### config.mk
export PLATFORM = ihp-sg13g2
export DESIGN_NAME = bfloat16_fma_seq
export DESIGN_NICKNAME = d
export VERILOG_FILES = /design/src/rtl/bfloat16_fma_seq.sv
export SDC_FILE = /design/constraint.sdc
export NUM_CORES = 1
export LEC_CHECK = 0
export BUFFER_PORTS_ARGS = -buffer_cell sg13g2_buf_4
export CELL_PAD_IN_SITES_DETAIL_PLACEMENT = 2
export CELL_PAD_IN_SITES_GLOBAL_PLACEMENT = 2
export CORE_ASPECT_RATIO = 0.75
export CORE_MARGIN = 30
export CORE_UTILIZATION = 40
export CTS_CLUSTER_DIAMETER = 120
export DETAILED_ROUTE_END_ITERATION = 8
export GPL_TIMING_DRIVEN = 0
export PLACE_DENSITY = 0.93
export REMOVE_ABC_BUFFERS = 1
export SLEW_MARGIN = 10
export SYNTH_ARGS = -nofsm -noshare
export SYNTH_HDL_FRONTEND = slang
export SYNTH_SLANG_ARGS = --single-unit
### constraint.sdc
create_clock -name clk -period 3.45 [get_ports clk]
set_clock_uncertainty 0.2 [all_clocks]
set_input_delay 0.345 -clock clk [delete_from_list [all_inputs] [get_ports clk]]
set_output_delay 0.345 -clock clk [all_outputs]
set_load 0.02 [all_outputs]
### src/rtl/bfloat16_fma_seq.sv
// rtl/bfloat16_fma_seq.sv - operand FIFO and issue sequencer chaining bfloat16 FMA results into dot products
// Optional FMA_SEQ_FLUSH_EN adds a flush input that abandons the current chain and queue.
module bfloat16_fma_seq #(
  parameter int DEPTH = 4
) (
  input  logic                       clk,
  input  logic                       resetn,
`ifdef FMA_SEQ_FLUSH_EN
  input  logic                       flush,
`endif
  input  logic                       wr_valid,
  output logic                       wr_ready,
  input  logic [15:0]                wr_a,
  input  logic [15:0]                wr_b,
  input  logic                       wr_last,
  output logic                       fma_valid,
  input  logic                       fma_ready,
  output logic [15:0]                fma_a,
  output logic [15:0]                fma_b,
  output logic [15:0]                fma_c,
  input  logic                       fma_res_valid,
  input  logic [15:0]                fma_res,
  input  logic [4:0]                 fma_flags,
  output logic                       res_valid,
  input  logic                       res_ready,
  output logic [15:0]                res_data,
  output logic [4:0]                 res_flags,
  output logic [$clog2(DEPTH):0]     count,
  output logic                       busy
);

  localparam int AW = $clog2(DEPTH);
  localparam int CW = AW + 1;

  typedef enum logic [1:0] {IDLE, ISSUE, WAIT, DONE} state_t;

  state_t        state, state_nx;
  logic [32:0]   mem [DEPTH];
  logic [AW-1:0] rd_ptr, wr_ptr;
  logic [CW-1:0] count_q;
  logic [15:0]   acc;
  logic [4:0]    flags_q;
  logic          cur_last;
  logic          clr;
  logic          push, pop;
  logic [32:0]   head;

`ifdef FMA_SEQ_FLUSH_EN
  assign clr = flush;
`else
  assign clr = 1'b0;
`endif

  assign head     = mem[rd_ptr];
  assign wr_ready = (count_q != CW'(DEPTH));
  assign push     = wr_valid && wr_ready;
  assign pop      = fma_valid && fma_ready;
  assign count    = count_q;
  assign fma_a    = head[31:16];
  assign fma_b    = head[15:0];
  assign fma_c    = acc;
  assign res_data = acc;
  assign res_flags = flags_q;
  assign busy     = (state != IDLE) || (count_q != '0);

  always_ff @(posedge clk) begin
    if (!resetn || clr) state <= IDLE;
    else                state <= state_nx;
  end

  always_comb begin
    state_nx  = state;
    fma_valid = 1'b0;
    res_valid = 1'b0;
    case (state)
      IDLE:  if (count_q != '0) state_nx = ISSUE;
      ISSUE: begin
        fma_valid = 1'b1;
        if (fma_ready) state_nx = WAIT;
      end
      WAIT: begin
        // cur_last was captured at issue, so the chain end is known before the result lands
        if (fma_res_valid) begin
          if (cur_last)            state_nx = DONE;
          else if (count_q != '0)  state_nx = ISSUE;
          else                     state_nx = IDLE;
        end
      end
      DONE: begin
        res_valid = 1'b1;
        if (res_ready) state_nx = IDLE;
      end
      default: state_nx = IDLE;
    endcase
  end

  always_ff @(posedge clk) begin
    if (!resetn || clr) begin
      rd_ptr   <= '0;
      wr_ptr   <= '0;
      count_q  <= '0;
      acc      <= '0;
      flags_q  <= '0;
      cur_last <= 1'b0;
      // Clearing storage keeps the operand outputs at zero after reset instead of stale data
      for (int i = 0; i < DEPTH; i++) mem[i] <= '0;
    end else begin
      if (push) begin
        mem[wr_ptr] <= {wr_last, wr_a, wr_b};
        wr_ptr      <= wr_ptr + 1'b1;
      end
      if (pop) begin
        rd_ptr   <= rd_ptr + 1'b1;
        cur_last <= head[32];
      end
      case ({push, pop})
        2'b10:   count_q <= count_q + 1'b1;
        2'b01:   count_q <= count_q - 1'b1;
        default: count_q <= count_q;
      endcase
      if (state == WAIT && fma_res_valid) begin
        acc     <= fma_res;
        flags_q <= flags_q | fma_flags;
      end else if (state == DONE && res_ready) begin
        acc     <= '0;
        flags_q <= '0;
      end
    end
  end

endmodule

==> results of run 1 <==
-- layer usage --
| layer | part of all wire (%) | up-vias |
|---|---|---|
| Metal5 | 0 | - |
| Metal1 | - | 3455 |
| Metal3 | 39 | 96 |
| Metal2 | 59 | 3392 |
| Metal4 | 2.1 | 0 |
-- power by group --
group / internal (W) / switching, W / total (W)
logic: 0.000542 / 0.000546 / 0.00109
clock network: 0.00138 / 0.000685 / 0.00207
registers: 0.00277 / 0.0000670 / 0.00284
-- layout by cell type (no fill, tap or decap), drive strengths merged --
cell	synthesis	layout
xor2	3	3
xnor2	2	2
nor2	27	27
nand4	1	1
nor4	2	2
nor2b	6	6
nand3b	3	3
nand2	73	73
o21ai	41	41
dfrbpq	165	165
inv	4	9
and4	1	1
or2	1	1
tiehi	1	165
buf	121	279
and2	36	36
a21oi	106	106
and3	4	4
or3	1	1
nor3	2	2
nand2b	72	72
dlygate4sd3	0	54
a221oi	1	1
a22oi	21	21
mux2	33	33
mux4	33	33
nand3	35	35
-- cells by family after synthesis --
family                 after synthesis  share of synthesized area, %
flip-flops                         165                          52.2
buffers and inverters              125                          8.98
AO/OA/AOI/OAI                      169                          11.0
other                                1                        0.0469
AND/OR/NAND/NOR                    264                          15.3
multiplexers                        66                          12.0
XOR/XNOR                             5                         0.469
-- through the flow --
step	util [%]	power (W)	hold slack, ns	area [um^2]	std cells
floorplan	-	0.00349	0.0827	15300	838
global placement	44.8	0.00386	0.0919	17300	973
detailed placement	46.6	0.00388	0.0991	18000	1068
CTS	52.8	0.00599	0.00378	20400	1176
global route	52.8	0.00618	0.0264	20400	1176
finish	52.8	0.00599	0.0272	20400	1176
-- area by class of cell --
| class | instances | area share (%) |
|---|---|---|
| repair buffers | 284 | 17.3 |
| tie cells | 165 | 5.88 |
| inverters | 4 | 0.125 |
| clock buffers | 49 | 7.39 |
| flip-flops and latches | 165 | 39.7 |
| clock inverters | 5 | 0.134 |
| multi-input cells | 504 | 29.5 |
-- state kept, by name (all words and copies together) (netlist names), named ones only --
| signal | cells |
|---|---|
| mem | 132 |
| fma_c | 16 |
| res_flags | 5 |
| count | 3 |
| rd_ptr | 2 |
| state | 2 |
| wr_ptr | 2 |
| cur_last | 1 |
-- worst max-delay path: cells and delay by family (launching register included) --
family / cells / cell delay (ns)
flops: 1 / 0.18
buf+inv: 4 / 1.25
mux: 1 / 0.38
-- worst max-delay path by stage --
stage,startpoint,to,slack (ns),cells past startpoint
final,flop,fma_a[4],0.73,5
after global routing,flop,fma_a[0],0.58,5
after CTS,flop,fma_a[0],0.67,5
after detailed placement,resetn,mem[0][18],1.0,10
after global placement,count[0],mem[3][11],0.04,4
after floorplan,count[0],mem[3][0],1.03,4
==> flow_summary.json, run 1 <==
{
  "status": "finished, violations left",
  "violations": "fanout limit",
  "tap-cell-count": 0,
  "grt_max_degree": 17,
  "routedLengthmetal2_mm": 26.3,
  "r2r_slack_ns": 1.25,
  "antenna_found_initial": 0,
  "worstMarginPinSlew_ns": 0.472,
  "finalHoldViolCount": 0,
  "cp_slowest_cell": "buf_1",
  "vias": 6943,
  "rows": 45,
  "slew_violations": 0,
  "worst_slack_ns": 0.729,
  "drv_fanout": 1,
  "whs_endpoint": "state[0]",
  "dr_wl_metal3_mm": 17.1,
  "fin_crit_ns": 2.72,
  "cts_setup_buffers": 0,
  "cts_buffers": 49,
  "root_buffer": "buf_8",
  "h-tree-depth": 5,
  "yosys.cell_types.count": 36,
  "cp.arrival_ns": 2.18,
  "drv_cap": 0,
  "required_ns": 2.90,
  "cts_resized": 0,
  "crit_type": "flop to primary output",
  "gr-usage-metal4_pct": 0.0593,
  "cp_slowest_stage_delay_ns": 0.47,
  "startpoint_type": "flop",
  "synth_area_leaders": "dfrbpq_1 52%, mux4_1 8.1%, a21oi_1 4.9%",
  "place_congestion": 0.500,
  "grt_pass1_vias": 7626,
  "routed_wl_mm": 44.3,
  "syn_to_final_growth_pct": 31.6,
  "diodes": 0,
  "yosysWarnings": 1,
  "timing.slew.headroom_pct": 81.2,
  "first_pass_iters": 4,
  "portBuffers": 135,
  "ant_nets": 0,
  "setup_violations": 0,
  "cellLeakagePower_nw": 1270,
  "clk_pin_slew_worst_paths_ns": 0.03,
  "fin_nets": 1233,
  "hp-start": "fma_res_valid",
  "fill_cells": 2277,
  "rsz0062_at_grt": "no",
  "die_w_um": 287,
  "ys_ff_latch": 165,
  "ys.flop_type": "dfrbpq_1",
  "p_per_area_mw_per_mm2": 294,
  "viasPerCell": 5.90,
  "min_path_cells": 3,
  "synth-seq-area-share_pct": 52.2,
  "grtUsageTotal_pct": 8.81,
  "busiest_layer": "Metal2",
  "path_common_cell": "buf_1",
  "end_kind": "primary output",
  "start_util_pct": 40.2,
  "crit_chain": "buf_1 > buf_1 > buf_1 > mux4_1 > buf_4",
  "yosys-top-cells-count": "165 x dfrbpq_1, 83 x a21oi_1, 75 x buf_1, 71 x nand2b_1, 46 x nand2_1",
  "clk_path_buf_depth": 3,
  "regArea_mm2": 0.00808,
  "dieArea_mm2": 0.0661,
  "hpwlAfterDp_mm": 30.6,
  "r2r_end": "mem[3][16]",
  "finalCritPeriodShare_pct": 78.9,
  "grt_first_pass_wirelength_mm": 64.6,
  "pre_cts_slack_ns": 0.995,
  "hold_buffers": 54,
  "yosys.area.top_type": "dfrbpq_1",
  "cts_sinks": 165,
  "io_pins": 136,
  "synthCells": 795,
  "grtUsagemetal2_pct": 24.2,
  "cts_tree": "done",
  "grt.overflow.total": 0,
  "syn_area_mm2": 0.0155,
  "holdCritPathClass": "input pin to flop",
  "worstPathMaxFanout": 8,
  "synth_most_common_cell": "dfrbpq_1",
  "synth_top_cell_area_share_pct": 52.2,
  "drc": 0,
  "avgSynthCellArea_um2": 19.5,
  "gr-usage-metal3_pct": 12.4,
  "vdd_drop_max_mv": 4.14,
  "setup_tns_ns": 0,
  "first_iter_violations": 298,
  "dr_wl_metal4_um": 932,
  "max_freq_ghz": 0.368,
  "multi_input_area_mm2": 0.00600,
  "coreArea_mm2": 0.0385,
  "die_h_um": 230,
  "clkLatencyLatePin_ns": 0.37,
  "r2r_cells": 8,
  "r2r-start": "count[0]",
  "wire_per_inst_um": 37.7,
  "final_layout_size_suffix_gt1_share_pct": 20.4
}
(Power assumes the default switching activity.)
==> run 2: changes to the inputs <==
- CORE_UTILIZATION: 40 -> 36
- PLACE_DENSITY: 0.93 -> 0.89
- clock period: 3.45 -> 2.3 ns (I/O delays scaled with it)
==> run 2 against run 1 <==
  * The run still ends with fanout limit unresolved
  * Routed wire length down 1.6%
  * Sequential cell count unchanged
  * Setup slack worse by 0.57 ns
  * Total power up 50%
  * Final area up 0.69%
  * Sequential share of layout area down 0.27 points
  * Via count down 1.1%
  * Register-to-register slack worse by 1.1 ns
  * Global-route usage down 0.91 points
  * Non-clock buffer count up 10
  * Count of clock-buffer cells in the layout unchanged
  * Critical path type unchanged
  * Largest power group unchanged
  * Highest routed layer is now Metal5
==> flow_summary.json, run 2 (synthesized netlist as in run 1, its figures left out) <==
{
  "grt_pass1_vias": 7683,
  "path_common_cell": "buf_4",
  "hp-start": "wr_valid",
  "clkLatencyLatePin_ns": 0.37,
  "crit_type": "flop to primary output",
  "r2r_end": "mem[3][11]",
  "first_pass_iters": 4,
  "intPower_w": 0.00706,
  "tap-cell-count": 0,
  "crit_chain": "buf_4 > buf_2 > mux4_1 > buf_4",
  "h-tree-depth": 5,
  "required_ns": 1.87,
  "post_dp_cell_area_mm2": 0.0180,
  "min_path_cells": 5,
  "grt_max_degree": 17,
  "start_util_pct": 36.4,
  "sw_frac_of_total_pct": 21.4,
  "r2r_cells": 8,
  "finalHoldViolCount": 0,
  "drc": 0,
  "worstPathMaxFanout": 8,
  "largest_reg_flops": 132,
  "ant_nets": 0,
  "finalCritPeriodShare_pct": 93.0,
  "routed_wl_mm": 43.6,
  "postLayoutCellArea_mm2": 0.0205,
  "setup_violations": 0,
  "cp.arrival_ns": 1.71,
  "antenna_found_initial": 0,
  "grt_first_pass_wirelength_mm": 64.3,
  "end_kind": "primary output",
  "cp_slowest_cell": "dfrbpq_1",
  "die_w_um": 299,
  "fin_crit_ns": 2.14,
  "rows": 47,
  "cellLeakagePower_nw": 1500,
  "hpwlAfterDp_mm": 31.0,
  "cts_sinks": 165,
  "first_iter_violations": 281,
  "final_layout_size_suffix_gt1_share_pct": 20.7,
  "setup_tns_ns": 0,
  "p_per_area_mw_per_mm2": 438,
  "viasPerCell": 5.79,
  "switching_power_w": 0.00192,
  "whs_endpoint": "count[2]",
  "diodes": 0,
  "syn_to_final_growth_pct": 32.5,
  "wire_per_inst_um": 36.8,
  "coreArea_mm2": 0.0425,
  "io_pins": 136,
  "rsz0062_at_grt": "no",
  "drv_cap": 0,
  "clk_path_buf_depth": 3,
  "timing.slew.headroom_pct": 85.9,
  "drv_fanout": 1,
  "worstMarginPinSlew_ns": 0.353,
  "critical_path_buf_inv_count": 3,
  "dieArea_mm2": 0.0717,
  "vias": 6870,
  "vdd_drop_max_mv": 5.07,
  "clk_pin_slew_worst_paths_ns": 0.03,
  "max_freq_ghz": 0.467,
  "portBuffers": 135,
  "grtUsageTotal_pct": 7.91,
  "fin_nets": 1243,
  "place_congestion": 0.501,
  "p_seq_share_pct": 47.5,
  "status": "finished, violations left",
  "grt.overflow.total": 0,
  "path_delay_family": "buffers and inverters",
  "violations": "fanout limit",
  "holdCritPathClass": "input pin to flop",
  "top_register": "mem",
  "final_cell_mix": "165 x dfrbpq_1, 165 x tiehi, 137 x buf_4",
  "die_h_um": 240,
  "p_clk_share_pct": 34.1,
  "root_buffer": "buf_8",
  "r2r-start": "count[0]",
  "combPwrFrac_pct": 18.3,
  "slew_violations": 0,
  "r2r_slack_ns": 0.16,
  "startpoint_type": "flop",
  "cts_buffers": 49,
  "cts_tree": "done",
  "cp_slowest_stage_delay_ns": 0.37
}
run 2: cell types whose count changed in the layout (fill, tap and decap cells not counted), sizes merged:
cell	change
buf	+5
dlygate4sd3	+5
run 2: timing repair:
item / in CTS / in global routing
gates resized for setup: 5 / 3
endpoints found under the hold margin: 158 / 0
hold buffers: 59 / 0
endpoints found under the setup margin: 16 / 16
setup buffers: 0 / 0
run 2: area by class of cell:
class	instances	area (um^2)
clock buffer	49	1500
clock inverter	5	27.2
fill	2578	22000
inverter	4	25.4
multi-input combinational	504	6000
sequential	165	8080
tie	165	1200
timing repair buffer	294	3670
run 2: worst max path at each step:
stage	startpoint	to	slack (ns)	cells past startpoint
6_report	flop	fma_b[5]	0.16	4
3_3_place_gp	count[0]	mem[3][4]	-1.22	4
4_1_cts	flop	fma_a[12]	0.02	5
2_1_floorplan	count[0]	mem[3][0]	-0.12	4
5_1_grt	flop	fma_b[5]	0.03	4
3_5_place_dp	flop	fma_b[5]	0.03	5
run 2: power groups by stage:
| stage | combinational, W | sequential, W | clock (W) |
|---|---|---|---|
| detailed placement | 0.00157 | 0.00429 | 0 |
| global placement | 0.00141 | 0.00439 | 0 |
| global route | 0.00177 | 0.00429 | 0.00321 |
| finish | 0.00165 | 0.00427 | 0.00306 |
| CTS | 0.00165 | 0.00425 | 0.00308 |
| floorplan | 0.000876 | 0.00436 | 0 |
run 2: routing by layer:
| layer | vias up | global-route usage [%] | wire, um | share of wire, % |
|---|---|---|---|---|
| Metal5 | - | 0 | 3 | 0.0069 |
| Metal4 | 2 | 0 | 307 | 0.70 |
| Metal3 | 50 | 12.0 | 17900 | 41 |
| Metal2 | 3331 | 20.5 | 25400 | 58 |
| Metal1 | 3487 | - | - | - |
run 2: worst register-to-register path: stages (launching register included):
cell and delay [ns]:
dfrbpq_1 0.18, buf_1 0.15, nand2b_2 0.15, o21ai_1 0.09, buf_1 0.22, buf_1 0.35, buf_1 0.36, mux2_1 0.23
and2_1 0.08
run 2: through the flow:
stage | std cells | utilization (%) | power (W) | setup WS, ns | hold WS (ns)
2_1_floorplan | 838 | - | 0.00523 | -0.125 | 0.0827
3_3_place_gp | 973 | 40.7 | 0.00581 | -1.22 | 0.0919
3_5_place_dp | 1074 | 42.4 | 0.00585 | 0.0346 | 0.0988
4_1_cts | 1187 | 48.3 | 0.00899 | 0.0204 | 0.0305
5_1_grt | 1186 | 48.3 | 0.00926 | 0.0319 | 0.0218
6_report | 1186 | 48.3 | 0.00898 | 0.161 | 0.0441
==> run 3: changes to the inputs <==
- ABC_AREA: unset -> 1
- CORE_UTILIZATION: 36 -> 33
- PLACE_DENSITY: 0.89 -> 0.88
==> run 3 against run 2 <==
  * The run still ends with fanout limit unresolved
  * Critical path type unchanged
  * Sequential share of layout area up 0.67 points
  * Sequential cell count unchanged
  * Utilization down 2.5 points
  * Total power down 3.0%
  * Largest cell class unchanged
  * Largest power group unchanged
  * Routed wire length up 5.5%
  * Global-route usage up 0.23 points
==> flow_summary.json, run 3 <==
{
  "start_util_pct": 33.3,
  "r2r_slack_ns": 0.23,
  "synthCells": 967,
  "final_cell_mix": "165 x dfrbpq_1, 165 x tiehi, 163 x nand2_1",
  "startpoint_type": "flop",
  "yosys.area.top_type": "dfrbpq_1",
  "r2r_end": "mem[3][5]",
  "grtUsageTotal_pct": 8.14,
  "routed_wl_mm": 46.0,
  "ant_nets": 0,
  "crit_chain": "buf_2 > buf_4 > inv_1 > buf_4 > buf_4 > buf_4 > nand2_1 > a22oi_1 > buf_4",
  "syn_area_mm2": 0.0147,
  "synth_most_common_cell": "dfrbpq_1",
  "dieArea_mm2": 0.0737,
  "min_path_cells": 2,
  "ys.flop_type": "dfrbpq_1",
  "avgSynthCellArea_um2": 15.2,
  "rsz0062_at_grt": "no",
  "drc": 0,
  "path_common_cell": "buf_4",
  "top_register": "mem",
  "vias": 7412,
  "wire_per_inst_um": 33.8,
  "cts_tree": "done",
  "cp_slowest_stage_delay_ns": 0.20,
  "drv_fanout": 1,
  "gr-usage-metal3_pct": 12.0,
  "place_congestion": 0.514,
  "clkLatencyLatePin_ns": 0.38,
  "largest_reg_flops": 132,
  "worstPathMaxFanout": 8,
  "worst_slack_ns": 0.187,
  "yosys.cell_types.count": 25,
  "slew_violations": 0,
  "grt_first_pass_wirelength_mm": 67.4,
  "coreArea_mm2": 0.0441,
  "busiest_layer": "Metal2",
  "max_freq_ghz": 0.473,
  "die_h_um": 243,
  "antenna_found_initial": 0,
  "dp.cells": 1240,
  "h-tree-depth": 5,
  "setup_tns_ns": 0,
  "whs_endpoint": "mem[2][8]",
  "hpwlAfterDp_mm": 32.1,
  "drv_cap": 0,
  "finalCritPeriodShare_pct": 91.9,
  "r2r_cells": 8,
  "grt.overflow.total": 0,
  "grt_max_degree": 17,
  "fin_nets": 1418,
  "whs_ns": 0.0987,
  "r2r-start": "count[1]",
  "portBuffers": 135,
  "cts_sinks": 165,
  "grtUsagemetal2_pct": 21.6,
  "required_ns": 1.87,
  "violations": "fanout limit",
  "io_pins": 136,
  "hp-start": "mem[2][8]",
  "first_iter_violations": 241,
  "synth_top_cell_area_share_pct": 55.1,
  "crit_type": "flop to primary output",
  "holdCritPathClass": "flop to flop",
  "ys_ff_latch": 165,
  "yosysWarnings": 1,
  "vdd_drop_max_mv": 6.34,
  "final_layout_size_suffix_gt1_share_pct": 19.4,
  "dr_wl_metal4_um": 478,
  "cts_buffers": 49,
  "end_kind": "primary output",
  "worstMarginPinSlew_ns": 0.367,
  "pre_cts_slack_ns": -0.165,
  "root_buffer": "buf_8",
  "gr-usage-metal4_pct": 0.0352,
  "viasPerCell": 5.45,
  "syn_to_final_growth_pct": 37.4,
  "status": "finished, violations left",
  "first_pass_iters": 4,
  "grt_pass1_vias": 8306,
  "yosys-top-cells-count": "165 x dfrbpq_1, 163 x nand2_1, 144 x inv_1, 141 x o21ai_1",
  "synth_area_leaders": "dfrbpq_1 55%, o21ai_1 8.7%, nand2_1 8.1%",
  "p_per_area_mw_per_mm2": 432,
  "finalHoldViolCount": 0,
  "clk_path_buf_depth": 3,
  "setup_violations": 0,
  "postLayoutCellArea_mm2": 0.0202,
  "cellLeakagePower_nw": 1600,
  "diodes": 0,
  "post_dp_cell_area_mm2": 0.0175,
  "die_w_um": 304,
  "dr_wl_metal3_mm": 18.6,
  "fin_crit_ns": 2.11,
  "timing.slew.headroom_pct": 85.3,
  "cp_slowest_cell": "dfrbpq_1",
  "cp.arrival_ns": 1.68,
  "tap-cell-count": 0,
  "clk_pin_slew_worst_paths_ns": 0.03,
  "routedLengthmetal2_mm": 26.9,
  "rows": 48,
  "stdcell_count": 1361,
  "synth-seq-area-share_pct": 55.1
}
==> run 3: cell families (layout without fill, tap and decap cells) <==
group                     Yosys count  after routing  share of synthesized area [%]
AOI/OAI and AO/OA                 269            269                           17.3
xor gates and xnor gates            1              1                         0.0989
buffers and inverters             252            482                           11.7
DFF                               165            165                           55.1
other                               1            165                         0.0494
and+or+nand+nor                   279            279                           15.8
==> run 3: cell type report <==
type,count,area [um^2]
clock buffers,49,1500
repair buffers,283,3690
flip-flops and latches,165,8080
inverters,145,791
multi-input cells,549,4870
fillers,2876,23900
tie cells,165,1200
clock inverters,5,27.2
==> run 3: routing by layer <==
metal,part of all wire [%],vias to the layer above
Metal1,-,3806
Metal2,58,3530
Metal3,41,76
Metal4,1.0,0
Metal5,0,-
==> run 3: worst max-delay path by stage <==
stage | slack, ns | depth (start not counted) | end
finish | 0.19 | 9 | fma_b[15]
global route | 0.04 | 9 | fma_b[15]
CTS | 0.01 | 7 | fma_a[5]
detailed placement | -0.16 | 11 | mem[0][7]
global placement | -1.54 | 4 | fma_a[5]
floorplan | 0.006 | 3 | fma_a[0]
==> run 3: what timing repair did <==
action,CTS,global route
setup buffers,0,0
setup endpoints to repair,19,18
hold buffers,67,0
endpoints found under the hold margin,159,0
gates cloned,0,0
gates resized for setup,7,10
==> run 3: where the power goes <==
group          internal [W]  switching, W
combinational      0.000527      0.000830
clock               0.00207       0.00101
sequential          0.00416      0.000108
==> run 3: per-stage QoR <==
step                util [%]  total power [W]
finish                  45.8          0.00871
detailed placement      39.7          0.00550
global route            45.8          0.00901
floorplan                  -          0.00484
global placement        38.4          0.00540
CTS                     45.7          0.00868
==> run 3: critical path, delay by kind of cell (launching register included) <==
| family | cells | cell delay, ns |
|---|---|---|
| buffers and inverters | 7 | 0.91 |
| AO/OA/AOI/OAI | 1 | 0.14 |
| flip-flops | 1 | 0.20 |
| AND/OR/NAND/NOR | 1 | 0.06 |
